Note: the PDK is modified. The flow below ran on IHP SG13G2 with a modified .lib file, in which the cells' delays, pin capacitances and power were randomly rescaled. The results are therefore not those of the original IHP SG13G2. The other PDK files (.lef, .gds, wire RC) are unchanged.

[config.mk]
export PLATFORM = ihp-sg13g2
export DESIGN_NAME = cntr_down_udf_ld
export DESIGN_NICKNAME = d
export VERILOG_FILES = /design/src/rtl/cntr_down_pkg.sv /design/src/rtl/cntr_down_zero_det.sv /design/src/rtl/cntr_down_udf_ld.sv
export SDC_FILE = /design/constraint.sdc
export NUM_CORES = 1
export LEC_CHECK = 0
export BUFFER_PORTS_ARGS = -buffer_cell sg13g2_buf_2
export CORE_ASPECT_RATIO = 0.7
export CORE_MARGIN = 17
export CORE_UTILIZATION = 45
export DETAILED_ROUTE_END_ITERATION = 8
export LIB_FILES = /design/modified/sg13g2_stdcell_typ_1p20V_25C.lib
export MAX_ROUTING_LAYER = Metal4
export PLACE_DENSITY = 0.64
export SLEW_MARGIN = 25
export SYNTH_ARGS = -nofsm -noshare
export SYNTH_HDL_FRONTEND = slang
export SYNTH_SLANG_ARGS = --single-unit
[constraint.sdc]
create_clock -name clk -period 2 [get_ports clk]
set_input_delay 0 -clock clk [delete_from_list [all_inputs] [get_ports clk]]
set_output_delay 0 -clock clk [all_outputs]
set_load 0.005 [all_outputs]
[src/rtl/cntr_down_pkg.sv]
// rtl/cntr_down_pkg.sv - shared types and defaults for the loadable down-counter
package cntr_down_pkg;

    localparam int CNTR_WIDTH_DEF        = 4;
    localparam int CNTR_DEFAULT_LOAD_DEF = 2;
    // Register fields are sized for the widest supported counter; upper bits stay zero.
    localparam int CNTR_MAX_WIDTH        = 32;

    typedef enum logic [1:0] {
        ST_IDLE = 2'd0,
        ST_RUN  = 2'd1,
        ST_DONE = 2'd2
    } cntr_state_t;

    typedef struct packed {
        logic [CNTR_MAX_WIDTH-1:0] count;
        logic [CNTR_MAX_WIDTH-1:0] shadow;
        logic                      udf;
    } cntr_regs_t;

endpackage

[src/rtl/cntr_down_zero_det.sv]
// rtl/cntr_down_zero_det.sv - combinational count==1 / count==0 detect
module cntr_down_zero_det #(
    parameter int W = 32
) (
    input  logic [W-1:0] count,
    output logic         is_one,
    output logic         is_zero
);

    assign is_one  = (count == W'(1));
    assign is_zero = (count == '0);

endmodule

[src/rtl/cntr_down_udf_ld.sv]
// rtl/cntr_down_udf_ld.sv - loadable down-counter with underflow pulse; CNTR_AUTORELOAD_EN enables auto-reload
module cntr_down_udf_ld
    import cntr_down_pkg::*;
#(
    parameter int WIDTH        = CNTR_WIDTH_DEF,
    parameter int DEFAULT_LOAD = CNTR_DEFAULT_LOAD_DEF
) (
    input  logic             clk,
    input  logic             rst,
    input  logic             i_enb,
    input  logic             i_clr,
    input  logic             i_load,
    input  logic [WIDTH-1:0] i_load_val,
    output logic [WIDTH-1:0] o_count,
    output logic             o_udf,
    output logic             o_busy
);

    localparam logic [CNTR_MAX_WIDTH-1:0] DEF_LOAD_W = CNTR_MAX_WIDTH'(DEFAULT_LOAD);

    cntr_state_t state_q, state_d;
    cntr_regs_t  regs_q, regs_d;

    logic [CNTR_MAX_WIDTH-1:0] load_wide;
    logic                      cnt_is_one;
    logic                      cnt_is_zero;

    assign load_wide = CNTR_MAX_WIDTH'(i_load_val);

    cntr_down_zero_det #(
        .W (CNTR_MAX_WIDTH)
    ) u_zero_det (
        .count   (regs_q.count),
        .is_one  (cnt_is_one),
        .is_zero (cnt_is_zero)
    );

    always_ff @(posedge clk or posedge rst) begin
        if (rst) begin
            state_q       <= ST_IDLE;
            regs_q.count  <= '0;
            regs_q.shadow <= DEF_LOAD_W;
            regs_q.udf    <= 1'b0;
        end else begin
            state_q <= state_d;
            regs_q  <= regs_d;
        end
    end

    always_comb begin
        state_d    = state_q;
        regs_d     = regs_q;
        regs_d.udf = 1'b0;

        if (i_clr) begin
            state_d       = ST_IDLE;
            regs_d.count  = '0;
            regs_d.shadow = DEF_LOAD_W;
        end else if (i_load) begin
            // A load always overrides a coincident underflow, so no pulse leaks through.
            regs_d.count  = load_wide;
            regs_d.shadow = load_wide;
            if (load_wide == '0) begin
                state_d    = ST_DONE;
                regs_d.udf = 1'b1;
            end else begin
                state_d = ST_RUN;
            end
        end else if (state_q == ST_RUN && i_enb) begin
            if (cnt_is_one) begin
                regs_d.udf = 1'b1;
`ifdef CNTR_AUTORELOAD_EN
                regs_d.count = regs_q.shadow;
                state_d      = ST_RUN;
`else
                regs_d.count = '0;
                state_d      = ST_DONE;
`endif
            end else if (cnt_is_zero) begin
                // Unreachable in normal operation; never let the count wrap.
                state_d = ST_DONE;
            end else begin
                regs_d.count = regs_q.count - CNTR_MAX_WIDTH'(1);
            end
        end
    end

`ifndef CNTR_AUTORELOAD_EN
    logic unused_shadow;
    assign unused_shadow = ^regs_q.shadow;
`endif

    assign o_count = regs_q.count[WIDTH-1:0];
    assign o_udf   = regs_q.udf;
    assign o_busy  = (state_q == ST_RUN);

endmodule

[ihp-sg13g2_excerpts/config.mk]
# From ihp-sg13g2/config.mk (excerpt)
# A value set with ?= is a default, which the design's own settings replace.
export DONT_USE_CELLS += \
sg13g2_lgcp_1 \
sg13g2_sighold \
sg13g2_slgcp_1 \
sg13g2_dfrbp_2
export IO_PLACER_V ?= Metal2
export IO_PLACER_H ?= Metal3
export CORE_MARGIN ?= 17.5
export PLACE_DENSITY ?= 0.65
export MIN_ROUTING_LAYER    ?= Metal2
export MAX_ROUTING_LAYER    ?= Metal5
[ihp-sg13g2_excerpts/tech.lef]
# From ihp-sg13g2/lef/sg13g2_tech.lef (excerpt)
LAYER Metal1
  TYPE ROUTING ;
  DIRECTION HORIZONTAL ;
  PITCH 0.42 ;
  WIDTH 0.16 ;
END Metal1
LAYER Metal2
  TYPE ROUTING ;
  DIRECTION VERTICAL ;
  PITCH 0.48 ;
  WIDTH 0.20 ;
END Metal2
LAYER Metal3
  TYPE ROUTING ;
  DIRECTION HORIZONTAL ;
  PITCH 0.42 ;
  WIDTH 0.20 ;
END Metal3
LAYER Metal4
  TYPE ROUTING ;
  DIRECTION VERTICAL ;
  PITCH 0.48 ;
  WIDTH 0.20 ;
END Metal4
LAYER Metal5
  TYPE ROUTING ;
  DIRECTION HORIZONTAL ;
  PITCH 0.42 ;
  WIDTH 0.20 ;
END Metal5
# From ihp-sg13g2/lef/sg13g2_stdcell.lef (excerpt)
SITE CoreSite
  CLASS CORE ;
  SIZE 0.48 BY 3.78 ;
END CoreSite
[ihp-sg13g2_excerpts/setRC.tcl]
# From ihp-sg13g2/setRC.tcl (excerpt)
# Resistance in kohm and capacitance in pF, per um of wire. Final timing uses extracted values instead.
set_layer_rc -layer Metal2 -resistance 2.53519E-03 -capacitance 1.69121E-04
set_layer_rc -layer Metal3 -resistance 1.54329E-03 -capacitance 1.82832E-04
set_layer_rc -layer Metal4 -resistance 6.31424E-04 -capacitance 1.66454E-04
set_layer_rc -layer Metal5 -resistance 6.84051E-04 -capacitance 8.57431E-05
set_wire_rc -signal -resistance 2.07259E-03 -capacitance 1.73072E-04
set_wire_rc -clock -resistance 2.48603E-03 -capacitance 1.44812E-04
[ihp-sg13g2_excerpts/modified/cells.lib]
/* modified .lib: these are not the original PDK's values */
/* Excerpt of the modified library that the flow read. Cells: for some kinds of gate, the type with
   the most instances after synthesis of run 1. It also covers part of the worst setup path after
   layout of run 1. Some of that path's arcs have their delay table, with only the index points near
   the path's slews and loads. Where several tables fit an arc's edges, the slowest sets its delay;
   tables that set no delay on this path are left out. The other tables are samples, cut to their
   first index points. Other cells, attributes and tables are omitted. */
/* /design/modified/sg13g2_stdcell_typ_1p20V_25C.lib (modified) */
library (sg13g2_stdcell_typ_1p20V_25C) {
  delay_model : table_lookup;
  capacitive_load_unit (1,pf);
  leakage_power_unit : "1pW";
  time_unit : "1ns";
  voltage_unit : "1V";
  nom_voltage : 1.2;
  power_lut_template (POWER_7x7ds1) {
    variable_1 : input_transition_time;
    variable_2 : total_output_net_capacitance;
  }
  lu_table_template (TIMING_DELAY_7x7ds1) {
    variable_1 : input_net_transition;
    variable_2 : total_output_net_capacitance;
  }
  power_lut_template (passive_POWER_7x1ds1) {
    variable_1 : input_transition_time;
  }
  cell (sg13g2_a21oi_1) {
    area : 9.072;
    cell_leakage_power : 147.675;
    pin (Y) {
      direction : "output";
      function : "!((A1*A2)+B1)";
      internal_power () {
        related_pin : "B1";
        rise_power (POWER_7x7ds1) {
          index_1 ("0.0186, 0.0966, 0.174");
          index_2 ("0.001, 0.0234");
          values ( \
            "0.00306464, 0.00367611", \
            "0.00298341, 0.00333601", \
            "0.00319386, 0.0032314" \
          );
        }
      }
    }
    pin (A1) {
      direction : "input";
      capacitance : 0.00349615;
    }
    pin (A2) {
      direction : "input";
      capacitance : 0.00353741;
    }
    pin (B1) {
      direction : "input";
      capacitance : 0.00333882;
    }
  }
  cell (sg13g2_a221oi_1) {
    area : 14.5152;
    pin (Y) {
      direction : "output";
      function : "!((A1*A2)+(B1*B2)+C1)";
      timing () {
        related_pin : "B1";
        timing_sense : negative_unate;
        timing_type : combinational;
        when : "(A1 * !A2 * B2 * !C1)";
        cell_fall (TIMING_DELAY_7x7ds1) {
          index_1 ("0.0186, 0.0966");
          index_2 ("0.001, 0.0234");
          values ( \
            "0.0456987, 0.140543", \
            "0.0772352, 0.182867" \
          );
        }
      }
    }
    pin (A1) {
      direction : "input";
      capacitance : 0.0034412;
    }
    pin (A2) {
      direction : "input";
      capacitance : 0.00348287;
    }
    pin (B1) {
      direction : "input";
      capacitance : 0.00339245;
    }
    pin (B2) {
      direction : "input";
      capacitance : 0.00350388;
    }
    pin (C1) {
      direction : "input";
      capacitance : 0.00331284;
    }
  }
  cell (sg13g2_and2_1) {
    area : 9.072;
    cell_leakage_power : 309.623;
    pin (X) {
      direction : "output";
      function : "(A*B)";
    }
    pin (A) {
      direction : "input";
      capacitance : 0.00249171;
    }
    pin (B) {
      direction : "input";
      capacitance : 0.0024854;
    }
  }
  cell (sg13g2_and4_1) {
    area : 14.5152;
    pin (X) {
      direction : "output";
      function : "(A*B*C*D)";
      timing () {
        related_pin : "C";
        timing_sense : positive_unate;
        timing_type : combinational;
        cell_rise (TIMING_DELAY_7x7ds1) {
          index_1 ("0.0186, 0.0966, 0.174");
          index_2 ("0.001, 0.0234, 0.039");
          values ( \
            "0.0976874, 0.157602, 0.190089", \
            "0.118069, 0.178192, 0.210908", \
            "0.133604, 0.194553, 0.227358" \
          );
        }
      }
    }
    pin (A) {
      direction : "input";
      capacitance : 0.00232237;
    }
    pin (B) {
      direction : "input";
      capacitance : 0.00244587;
    }
    pin (C) {
      direction : "input";
      capacitance : 0.00244137;
    }
    pin (D) {
      direction : "input";
      capacitance : 0.00244917;
    }
  }
  cell (sg13g2_buf_1) {
    area : 7.2576;
    cell_leakage_power : 133.484;
    pin (X) {
      direction : "output";
      function : "A";
      timing () {
        related_pin : "A";
        timing_sense : positive_unate;
        timing_type : combinational;
        cell_fall (TIMING_DELAY_7x7ds1) {
          index_1 ("0.0186, 0.0966, 0.174");
          index_2 ("0.001, 0.0234");
          values ( \
            "0.0432126, 0.0884706", \
            "0.0700947, 0.116552", \
            "0.0864452, 0.13404" \
          );
        }
      }
    }
    pin (A) {
      direction : "input";
      capacitance : 0.00312348;
    }
  }
  cell (sg13g2_dfrbpq_1) {
    area : 48.9888;
    cell_leakage_power : 959.77;
    pin (Q) {
      direction : "output";
      function : "IQ";
      timing () {
        related_pin : "CLK";
        timing_sense : non_unate;
        timing_type : rising_edge;
        cell_fall (TIMING_DELAY_7x7ds1) {
          index_1 ("0.0186, 0.0966");
          index_2 ("0.0234, 0.039, 0.0648");
          values ( \
            "0.179841, 0.209609, 0.258739", \
            "0.212294, 0.242179, 0.291283" \
          );
        }
      }
    }
    pin (CLK) {
      direction : "input";
      capacitance : 0.00340671;
      internal_power () {
        rise_power (passive_POWER_7x1ds1) {
          index_1 ("0.0186, 0.0966");
          values ( \
            "0.0111573, 0.0107671" \
          );
        }
      }
    }
    pin (D) {
      direction : "input";
      capacitance : 0.00174613;
    }
    pin (RESET_B) {
      direction : "input";
      capacitance : 0.00625659;
    }
    ff (IQ,IQN) {
      clear : "RESET_B'";
      clocked_on : "CLK";
      next_state : "D";
    }
  }
  cell (sg13g2_inv_1) {
    area : 5.4432;
    cell_leakage_power : 75.6038;
    pin (Y) {
      direction : "output";
      function : "!(A)";
      timing () {
        related_pin : "A";
        timing_sense : negative_unate;
        timing_type : combinational;
        cell_rise (TIMING_DELAY_7x7ds1) {
          index_1 ("0.0186, 0.0966, 0.174");
          index_2 ("0.001, 0.0234");
          values ( \
            "0.0143953, 0.0594278", \
            "0.0278834, 0.0891653", \
            "0.0346215, 0.112721" \
          );
        }
      }
    }
    pin (A) {
      direction : "input";
      capacitance : 0.0030395;
    }
  }
  cell (sg13g2_nand3_1) {
    area : 9.072;
    cell_leakage_power : 161.292;
    pin (Y) {
      direction : "output";
      function : "!(A*B*C)";
      timing () {
        related_pin : "C";
        timing_sense : negative_unate;
        timing_type : combinational;
        cell_rise (TIMING_DELAY_7x7ds1) {
          index_1 ("0.0186, 0.0966, 0.174");
          index_2 ("0.001, 0.0234, 0.039");
          values ( \
            "0.0251093, 0.0767153, 0.111553", \
            "0.0494029, 0.111674, 0.147236", \
            "0.0634238, 0.140158, 0.179205" \
          );
        }
      }
    }
    pin (A) {
      direction : "input";
      capacitance : 0.00273578;
    }
    pin (B) {
      direction : "input";
      capacitance : 0.00285902;
    }
    pin (C) {
      direction : "input";
      capacitance : 0.00283021;
    }
  }
  cell (sg13g2_nor2_1) {
    area : 7.2576;
    cell_leakage_power : 105.313;
    pin (Y) {
      direction : "output";
      function : "!(A+B)";
    }
    pin (A) {
      direction : "input";
      capacitance : 0.00316231;
    }
    pin (B) {
      direction : "input";
      capacitance : 0.00303582;
    }
  }
  cell (sg13g2_nor4_2) {
    area : 21.7728;
    pin (Y) {
      direction : "output";
      function : "!(A+B+C+D)";
      timing () {
        related_pin : "A";
        timing_sense : negative_unate;
        timing_type : combinational;
        cell_rise (TIMING_DELAY_7x7ds1) {
          index_1 ("0.0186, 0.0966");
          index_2 ("0.001, 0.0468");
          values ( \
            "0.0778428, 0.27028", \
            "0.095662, 0.288484" \
          );
        }
      }
    }
    pin (A) {
      direction : "input";
      capacitance : 0.00598924;
    }
    pin (B) {
      direction : "input";
      capacitance : 0.00594585;
    }
    pin (C) {
      direction : "input";
      capacitance : 0.00589894;
    }
    pin (D) {
      direction : "input";
      capacitance : 0.00575533;
    }
  }
  cell (sg13g2_o21ai_1) {
    area : 9.072;
    cell_leakage_power : 196.292;
    pin (Y) {
      direction : "output";
      function : "!((A1+A2)*B1)";
      timing () {
        related_pin : "A1";
        timing_sense : negative_unate;
        timing_type : combinational;
        cell_rise (TIMING_DELAY_7x7ds1) {
          index_1 ("0.0186, 0.0966, 0.174");
          index_2 ("0.001, 0.0234");
          values ( \
            "0.0414417, 0.138649", \
            "0.0591159, 0.15874", \
            "0.0706081, 0.175934" \
          );
        }
      }
      internal_power () {
        related_pin : "B1";
        rise_power (POWER_7x7ds1) {
          index_1 ("0.0186, 0.0966");
          index_2 ("0.001, 0.0234, 0.039");
          values ( \
            "0.00248564, 0.00323941, 0.00322822", \
            "0.00226054, 0.00289299, 0.00295019" \
          );
        }
      }
    }
    pin (A1) {
      direction : "input";
      capacitance : 0.00461902;
    }
    pin (A2) {
      direction : "input";
      capacitance : 0.00457662;
    }
    pin (B1) {
      direction : "input";
      capacitance : 0.00439719;
    }
  }
  cell (sg13g2_or2_1) {
    area : 9.072;
    cell_leakage_power : 173.491;
    pin (X) {
      direction : "output";
      function : "(A+B)";
      timing () {
        related_pin : "A";
        timing_sense : positive_unate;
        timing_type : combinational;
        cell_rise (TIMING_DELAY_7x7ds1) {
          index_1 ("0.0186, 0.0966");
          index_2 ("0.001, 0.0234, 0.039");
          values ( \
            "0.0366384, 0.0795216, 0.107753", \
            "0.0607948, 0.104018, 0.132284" \
          );
        }
      }
    }
    pin (A) {
      direction : "input";
      capacitance : 0.00269094;
    }
    pin (B) {
      direction : "input";
      capacitance : 0.00250386;
    }
  }
  cell (sg13g2_xor2_1) {
    area : 14.5152;
    cell_leakage_power : 280.922;
    pin (X) {
      direction : "output";
      function : "(A^B)";
      timing () {
        related_pin : "A";
        timing_sense : non_unate;
        timing_type : combinational;
        cell_rise (TIMING_DELAY_7x7ds1) {
          index_1 ("0.0186, 0.0966");
          index_2 ("0.001, 0.0234, 0.039");
          values ( \
            "0.0416956, 0.135374, 0.199533", \
            "0.0620111, 0.158875, 0.223243" \
          );
        }
      }
    }
    pin (A) {
      direction : "input";
      capacitance : 0.00712413;
    }
    pin (B) {
      direction : "input";
      capacitance : 0.00636816;
    }
  }
}
The following results are with the modified .lib, not the original.
# Word level (Yosys, flattened, before mapping)
# Index checks and enable logic that the tools add are counted.
[totals]
in_bits = 9
regBits = 35
output_inout_bits = 6
[classes]
reduce_logical = 7
addsub = 1
mux = 17
eq_ne = 3
[op_table]
columns = ["cell", "count"]
rows = [
  ["two-way mux 32 bit", 5],
  ["zero test 32 bit", 2],
  ["two-way mux 64 bit", 1],
  ["equality test 32 x 1 -> 1 bit (second input constant)", 1],
  ["subtractor 32 x 1 -> 32 bit (second input constant)", 1],
  ["two-way mux 2 bit", 6],
  ["two-way mux 1 bit", 5],
  ["inequality test 4 bit (second input constant)", 1],
  ["AND reduction 2 bit", 2],
  ["nonzero test 4 bit", 1],
  ["nonzero test 3 bit", 1],
  ["equality test 2 x 1 -> 1 bit (second input constant)", 1],
  ["logical AND 1 bit", 1],
]

# Depth between registers and ports, before layout
# Gate-level depths: netlist of run 1.
[logic_depth]
ltp_word = 6
ltp_mapped = 8
mapped_depth_nobuf = 6

# Cells and area by module
# Synthesis of run 1 repeated with hierarchy kept, for this count alone.
[hier_totals]
hier_cells = 246
area_unflattened_um2 = 3857.2
[modules_own_cells]
columns = ["mod", "area_per_inst_um2", "n_inst", "seq_area_each_um2", "cells_each"]
rows = [
  ["cntr_down_udf_ld", 3681.2, 1, 1714.6, 231],
  ["cntr_down_zero_det", 176.0, 1, 0.0, 15],
]

# Worst setup path after synthesis of run 1
# No wires, ideal clock.
[synth_timing]
path_kind = "reg2reg"
start = "register, netlist name regs_q[49]"
end = "register, netlist name regs_q[64]"
setup_slack_ps = 1061
path_stages_with_launch = 9
setup_ps = 101
arrival_ps = 838
path_buffers = 2
cell_sequence = "dfrbpq_1 nor4_2 and3_1 buf_2 a21oi_2 nand4_1 buf_4 or3_1 and4_1"
[synth_between]
elab_chain_len = 6
[synth_rtl]
columns = ["element", "line_no", "rtl"]
rows = [
  ["subtractor 32 x 1 -> 32 bit", "cntr_down_udf_ld.sv:83", "regs_d.count = regs_q.count - CNTR_MAX_WIDTH'(1);"],
  ["two-way mux 32 bit", "cntr_down_udf_ld.sv:79", "end else if (cnt_is_zero) begin"],
  ["two-way mux 32 bit", "cntr_down_udf_ld.sv:70", "if (cnt_is_one) begin"],
  ["two-way mux 32 bit", "cntr_down_udf_ld.sv:69", "end else if (state_q == ST_RUN && i_enb) begin"],
  ["two-way mux 32 bit", "cntr_down_udf_ld.sv:59", "end else if (i_load) begin"],
  ["two-way mux 64 bit", "cntr_down_udf_ld.sv:55", "if (i_clr) begin"],
]
# Several ways; a longest one is shown, not always the timed one. The select of a mux whose other input is x is not followed.
# A chain may end at the register's enable or synchronous reset.

# Worst setup path in the final report of run 1
[layout_timing]
start = "register, netlist name o_count[2]"
end = "register, netlist name o_count[1]"
[layout_between]
elab_chain_len = 5
[layout_rtl]
columns = ["element", "line_no", "rtl"]
rows = [
  ["equality test 32 x 1 -> 1 bit", "cntr_down_zero_det.sv:10", "assign is_one = (count == W'(1));"],
  ["two-way mux 32 bit", "cntr_down_udf_ld.sv:70", ""],
  ["two-way mux 32 bit", "cntr_down_udf_ld.sv:69", ""],
  ["two-way mux 32 bit", "cntr_down_udf_ld.sv:59", ""],
  ["two-way mux 64 bit", "cntr_down_udf_ld.sv:55", ""],
]
# Several ways; a longest one is shown, not always the timed one. The select of a mux whose other input is x is not followed.

# The excerpt's cells in the synthesized netlist of run 1
[synth_cell_usage]
columns = ["lib_cell", "count", "area_um2"]
rows = [
  ["dfrbpq_1", 35, 1714.6],
  ["a21oi_1", 23, 208.7],
  ["o21ai_1", 22, 199.6],
  ["nor2_1", 12, 87.1],
  ["inv_1", 11, 59.9],
  ["xor2_1", 10, 145.2],
  ["nand3_1", 7, 63.5],
  ["buf_1", 7, 50.8],
  ["or2_1", 5, 45.4],
  ["nor4_2", 4, 87.1],
  ["and2_1", 3, 27.2],
  ["a221oi_1", 2, 29.0],
  ["and4_1", 2, 29.0],
  ["types not in the excerpt (15)", 47, 524.4],
  ["all cells", 190, 3271.4],
]

# Cell delays on the worst setup path of the routed design of run 1
# With extracted wires. A load is pins plus wire; the timer also models wire resistance, so a delay can differ from the table's value at that load.
[layout_path_start]
path_kind = "reg2reg"
launch_clock_arrival_ns = 0.1884
[layout_path_arcs]
columns = ["lib_cell", "pins", "edges", "wire_delay_in_ns", "in_slew_ns", "fanout", "output_load_pF", "arc_delay_ns"]
rows = [
  ["dfrbpq_1", "CLK -> Q", "rise -> fall", 0.0000, 0.0342, 5, 0.0323, 0.2029],
  ["nor4_2", "A -> Y", "fall -> rise", 0.0007, 0.0898, 3, 0.0136, 0.1473],
  ["and4_1", "C -> X", "rise -> rise", 0.0002, 0.1209, 5, 0.0223, 0.1799],
  ["nand3_1", "C -> Y", "rise -> fall", 0.0003, 0.0822, 6, 0.0235, 0.1746],
  ["buf_1", "A -> X", "fall -> fall", 0.0005, 0.1708, 5, 0.0214, 0.1290],
  ["nand3_1", "C -> Y", "fall -> rise", 0.0001, 0.0630, 2, 0.0120, 0.0672],
  ["a221oi_1", "B1 -> Y", "rise -> fall", 0.0001, 0.0578, 1, 0.0036, 0.0730],
  ["dlygate4sd3_1", "A -> X", "fall -> fall", 0.0000, 0.0749, 1, 0.0019, 0.3225],
]
[layout_path_end]
arrival_ns = 1.4867
t_required_ns = 2.0922
setup_slack_ns = 0.6056

The following results are with the modified .lib, not the original.
==> flow_summary.json, run 1 <==
{
  "status": "finished, final reports clean",
  "fp.dieW_um": 136,
  "crit_chain": "nor4_2 > and4_1 > nand3_1 > buf_1 > nand3_1 > a221oi_1 > dlygate4sd3_1",
  "grt_max_degree": 9,
  "timing.rr.end": "o_count[1]",
  "ys.flop_type": "dfrbpq_1",
  "antenna_found_initial": 0,
  "drive_above_1_share": 0.176,
  "placed_area_sq_um": 3360,
  "vias_per_cell": 6.59,
  "grt_pass1_wl_um": 9190,
  "die_area_sq_um": 14300,
  "numCtsBuffers": 9,
  "ys_seq_area_frac": 0.524,
  "htreeDepth": 3,
  "yosysUniqueCellTypes": 28,
  "metal2Wirelength_um": 2690,
  "port_buffers": 14,
  "cts-root-buf": "buf_4",
  "cp.required_ns": 2.09,
  "dr.pass1.iters": 4,
  "hold_viol_final": 0,
  "endpoint": "o_count[1]",
  "fin_nets": 228,
  "clkLatencyLatePin_ns": 0.19,
  "crit_arrival_ns": 1.49,
  "max_stage_delay_ns": 0.32,
  "clockBufferDepth": 2,
  "crit_top_cell": "nand3_1",
  "fillers": 388,
  "slew_headroom": 0.864,
  "drc": 0,
  "die_h_um": 105,
  "cp-start-kind": "flop",
  "synth_cells": 190,
  "syn-mean-instance-area_sq_um": 17.2,
  "synth_comb_area_leader": "simple AND/OR/NAND/NOR gates",
  "hpwl_um": 3790,
  "yosys.area_share.simple": 0.233,
  "core_sq_um": 6890,
  "taps": 0,
  "muxShareOfSynthArea": 0,
  "crit_type": "reg2reg",
  "start_util": 0.475,
  "synth-compound-area-share": 0.147,
  "worstPathMaxFanout": 6,
  "detail_route.wl_per_cell_um": 23.9,
  "clock-sinks": 35,
  "setup-tns-final_ns": 0,
  "vdd_drop_max_mv": 3.40,
  "place_congestion": 0.657,
  "vias": 1464,
  "fin_area_sq_um": 3650,
  "fin_skew_ns": 0.00319,
  "ff_latch_area_sq_um": 1710,
  "grt-ovfl-total": 0,
  "holdPathStages": 5,
  "power_mw": 1.65,
  "maxCapViolCount": 0,
  "cp-startpoint": "o_count[2]",
  "finalMaxSlewViolations": 0,
  "mappedNetlistArea_sq_um": 3270,
  "finalWorstSetupSlack_ns": 0.606,
  "pre_cts_ws_ns": 0.834,
  "rrSetupSlack_ns": 0.61,
  "grt_pass1_vias": 1615,
  "area_delta_synth_final_pct": 11.5,
  "r2r_start": "o_count[2]",
  "tritoncts": "built",
  "p_leak_nw": 316,
  "multi_input_area_sq_um": 1390,
  "wl_metal3_um": 2570,
  "drv_fanout": 0,
  "rows": 18,
  "io_pins": 15,
  "ant_nets": 0,
  "postSynthRegisterBits": 35,
  "cp_slowest_cell": "dlygate4sd3_1",
  "postSynthNetCount": 199,
  "rsz0062_at_grt": "no",
  "hold_ws_ns": 0.0949,
  "fin_crit_sh": 0.697,
  "path_clk_slew_ns": 0.03,
  "tightest_slew_ns": 0.342,
  "postRouteWirelength_um": 5310,
  "cts_setup_buffers": 0,
  "cp-end-kind": "flop",
  "r2r_cells": 7,
  "holdCritPathClass": "in2reg",
  "period_needed_ns": 1.39,
  "grt_usage": 0.0796,
  "first_iter_violations": 109,
  "max_freq_mhz": 717,
  "power_density_nw_per_um2": 451,
  "yosysWarnings": 1,
  "finalSetupViolCount": 0,
  "wl_metal4_um": 58,
  "diodes": 0,
  "synthXorXnorAreaFrac": 0.0444
}
[layer usage]
layer | vias up | part of all wire | GRT usage
Metal1 | 760 | - | -
Metal5 | - | 0 | -
Metal2 | 686 | 0.51 | 0.132
Metal4 | 0 | 0.011 | 0
Metal3 | 18 | 0.48 | 0.100
[report_power, final]
group,total (mW),internal [mW],switching (mW)
Sequential,0.979,0.969,0.00984
Clock,0.562,0.371,0.192
Combinational,0.106,0.0567,0.0490
[cell usage after synthesis (all sizes together), types with 3 or more instances]
cell type   n  share of area
nand3       7          0.019
nand4       5          0.017
nor2       14          0.033
nor4        9          0.043
and2        3         0.0083
nand2       7          0.016
or4         4          0.018
dfrbpq     35           0.52
nand3b      5          0.019
o21ai      22          0.061
inv        11          0.018
buf        12          0.033
xor2       10          0.044
a21oi      26          0.077
or2         5          0.014
or3         4          0.016
[per-stage QoR]
stage / util / instances
after floorplan: - / 190
after global placement: 0.487 / 201
after detailed placement: 0.487 / 201
after CTS: 0.529 / 222
after global routing: 0.529 / 222
final: 0.529 / 222
[worst max-delay path: cells and delay by family (launching register included)]
kind	cells	cell delay (ns)
AOI/OAI and AO/OA	1	0.07
buffers and inverters	2	0.45
DFF	1	0.20
and+or+nand+nor	4	0.57
[area by class of cell]
cell class,instances,share of cell area
Multi-Input combinational cell,132,0.381
Sequential cell,35,0.470
Inverter,11,0.0164
Timing Repair Buffer,30,0.0845
Clock buffer,14,0.0482
[placed cells by master, fill, tap and decap left out, drive strengths merged, types with 9 or more instances in the layout]
master / count
o21ai: 22
dfrbpq: 35
nor2: 14
a21oi: 26
inv: 11
nor4: 9
xor2: 10
buf: 37
[kinds of logic (layout without fill, tap and decap cells)]
family,after synthesis,count (layout)
buf+inv,23,55
simple gates,72,72
compound gates,50,50
xor+xnor,10,10
flops,35,35
[flip-flops by register name, summed over array words and instances, names as in the netlist]
signal / cells
regs_q: 28
o_count: 4
state_q: 2
o_udf: 1
[timing repair]
item / in CTS / in global routing
gates resized for setup: 0 / 0
endpoints found under the hold margin: 6 / 0
hold buffers: 7 / 0
[worst min path at each step]
| stage | start | to |
|---|---|---|
| after floorplan | i_clr | state_q[0] |
| after global placement | i_clr | state_q[0] |
| after detailed placement | i_clr | o_count[0] |
| after CTS | i_enb | state_q[1] |
| after global routing | i_enb | state_q[1] |
| final | i_enb | state_q[1] |
Note: power is estimated with default switching activity, not from simulation.
==> run 2: changes to the inputs <==
ABC_AREA = 1   (was unset)
PLACE_DENSITY = 0.66   (was 0.64)
clock period = 1.16 ns   (was 2 ns; I/O delays follow)
The following results are with the modified .lib, not the original.
==> run 2 against run 1 <==
Compared with the run above: hold slack got worse by 0.080 ns; clock power grew 74%; sequential power increased by 78%; critical path type unchanged; critical endpoint is now regs_q[38].
==> flow_summary.json, run 2 <==
{
  "cp-start-kind": "flop",
  "wl_metal3_um": 3240,
  "io_pins": 15,
  "period_needed_ns": 1.04,
  "max_freq_mhz": 963,
  "cts-root-buf": "buf_4",
  "vdd_drop_max_mv": 6.92,
  "place_congestion": 0.548,
  "fin_nets": 322,
  "grt_max_degree": 9,
  "core_sq_um": 7830,
  "fin_crit_sh": 0.895,
  "yosysUniqueCellTypes": 26,
  "hold_viol_final": 0,
  "largest_reg_flops": 28,
  "final_common_cell": "nor2_1",
  "utilization": 0.530,
  "metal2Wirelength_um": 3080,
  "worstPathMaxFanout": 8,
  "cp-end-kind": "flop",
  "status": "finished, final reports clean",
  "power_density_nw_per_um2": 783,
  "rsz0062_at_grt": "yes",
  "antenna_found_initial": 0,
  "yosysWarnings": 1,
  "hpwl_um": 4920,
  "die_area_sq_um": 15800,
  "mostFrequentLayoutCells": "nor2_1, nand2_1, inv_1, dfrbpq_1, o21ai_1",
  "fin_area_sq_um": 4150,
  "postSynthNetCount": 287,
  "crit_type": "reg2reg",
  "placed_area_sq_um": 3920,
  "ys_top_cells_by_area": "dfrbpq_1, nor2_1, nand2_1",
  "yosysTopAreaCell": "dfrbpq_1",
  "fin_skew_ns": 0.00697,
  "synth.most_common_cell": "nor2_1",
  "taps": 0,
  "htreeDepth": 3,
  "drv_fanout": 0,
  "netlist.area_leader.share": 0.455,
  "mappedNetlistArea_sq_um": 3770,
  "power_mw": 3.25,
  "path_clk_slew_ns": 0.04,
  "grt_pass1_wl_um": 10900,
  "slew_headroom": 0.908,
  "grt_usage": 0.0857,
  "tritoncts": "built",
  "die_h_um": 111,
  "cp.required_ns": 1.25,
  "postRouteWirelength_um": 6410,
  "first_iter_violations": 96,
  "numCtsBuffers": 9,
  "vias": 1781,
  "ant_nets": 0,
  "drc": 0,
  "p_leak_nw": 356,
  "synth_cells": 278,
  "holdCritPathClass": "in2reg",
  "ys_top_cells_by_count": "nor2_1, nand2_1, inv_1",
  "syn-mean-instance-area_sq_um": 13.5,
  "cts_setup_buffers": 0,
  "clkLatencyLatePin_ns": 0.20,
  "drive_above_1_share": 0.184,
  "dr.pass1.iters": 4,
  "port_buffers": 14,
  "diodes": 0,
  "ys.flop_type": "dfrbpq_1",
  "maxCapViolCount": 0,
  "setup-tns-final_ns": 0,
  "finalSetupViolCount": 0,
  "detail_route.wl_per_cell_um": 20.3,
  "area_delta_synth_final_pct": 10.1,
  "grt-ovfl-total": 0,
  "wl_metal4_um": 96,
  "rrSetupSlack_ns": 0.12,
  "postSynthRegisterBits": 35,
  "start_util": 0.481,
  "vias_per_cell": 5.64,
  "clock-sinks": 35,
  "grt_pass1_vias": 1910,
  "finalMaxSlewViolations": 0,
  "crit_arrival_ns": 1.13,
  "ys_seq_area_frac": 0.455,
  "tightest_slew_ns": 0.231,
  "rows": 19,
  "clockBufferDepth": 2,
  "regMostFlops": "regs_q",
  "fp.dieW_um": 143
}
## run 2: changes by cell type after synthesis, sizes merged, moves of 5 or more
cell / previous run / this run
nor2: 14 / 56
nand2: 7 / 47
inv: 11 / 39
a21oi: 26 / 4
nor3: 1 / 18
nand3: 7 / 19
xor2: 10 / 1
xnor2: 0 / 7
nor4: 9 / 3
or2: 5 / 0
## run 2: layout make-up
cell class,count,area (sq um)
fill,452,3680
multi-input combinational,195,1740
sequential,35,1720
timing repair buffer,33,292
inverter,39,221
clock buffer,14,176
## run 2: final timing paths
check,from,to,depth (start not counted)
max,regs_q[53],regs_q[38],11
min,i_load_val[2],o_count[2],4
max reg2reg,regs_q[53],regs_q[38],11
min reg2reg,regs_q[64],regs_q[64],2
max in group asynchronous,rst,regs_q[63],3
min in group asynchronous,rst,regs_q[48],2
## run 2: cells by family (layout without fill, tap and decap cells)
| logic type | Yosys count | count (layout) | synth area share |
|---|---|---|---|
| and+or+nand+nor | 156 | 156 | 0.352 |
| buffers and inverters | 48 | 86 | 0.0857 |
| DFF | 35 | 35 | 0.455 |
| AOI/OAI and AO/OA | 31 | 31 | 0.0761 |
| xor gates and xnor gates | 8 | 8 | 0.0308 |
## run 2: report_power, final
group,internal (mW),switching [mW]
combinational,0.242,0.291
sequential,1.71,0.0250
clock,0.639,0.340
total,2.59,0.655
## run 2: stage by stage
step           instances  setup slack, ns  hold slack, ns
2_1_floorplan        278            0.269          0.0834
3_3_place_gp         300           0.0974           0.177
3_5_place_dp         300            0.104           0.175
4_1_cts              316           0.0788         0.00250
5_1_grt              316        -0.000553         0.00396
6_report             316            0.122          0.0152
## run 2: layer usage
layer	share of wire	track usage	vias up
Metal1	-	-	981
Metal2	0.48	0.133	780
Metal3	0.51	0.116	20
Metal4	0.015	0.000287	0
Metal5	0	-	-
## run 2: critical path, cell delays in order, from the launching register on
cell and delay [ns]:
dfrbpq_1 0.18, nor2_2 0.06, nand3_1 0.09, nor2_1 0.09, nand2_1 0.10, nor2_2 0.06
nor2_2 0.04, buf_2 0.10, inv_2 0.08, nor2_1 0.04, xnor2_1 0.06, nor2_1 0.04
## run 2: timing repair
item                                   4_1_cts  5_1_grt
hold buffers                                 2        0
setup endpoints to repair                    0        9
endpoints found under the hold margin        4        0
gates resized for setup                      0        5
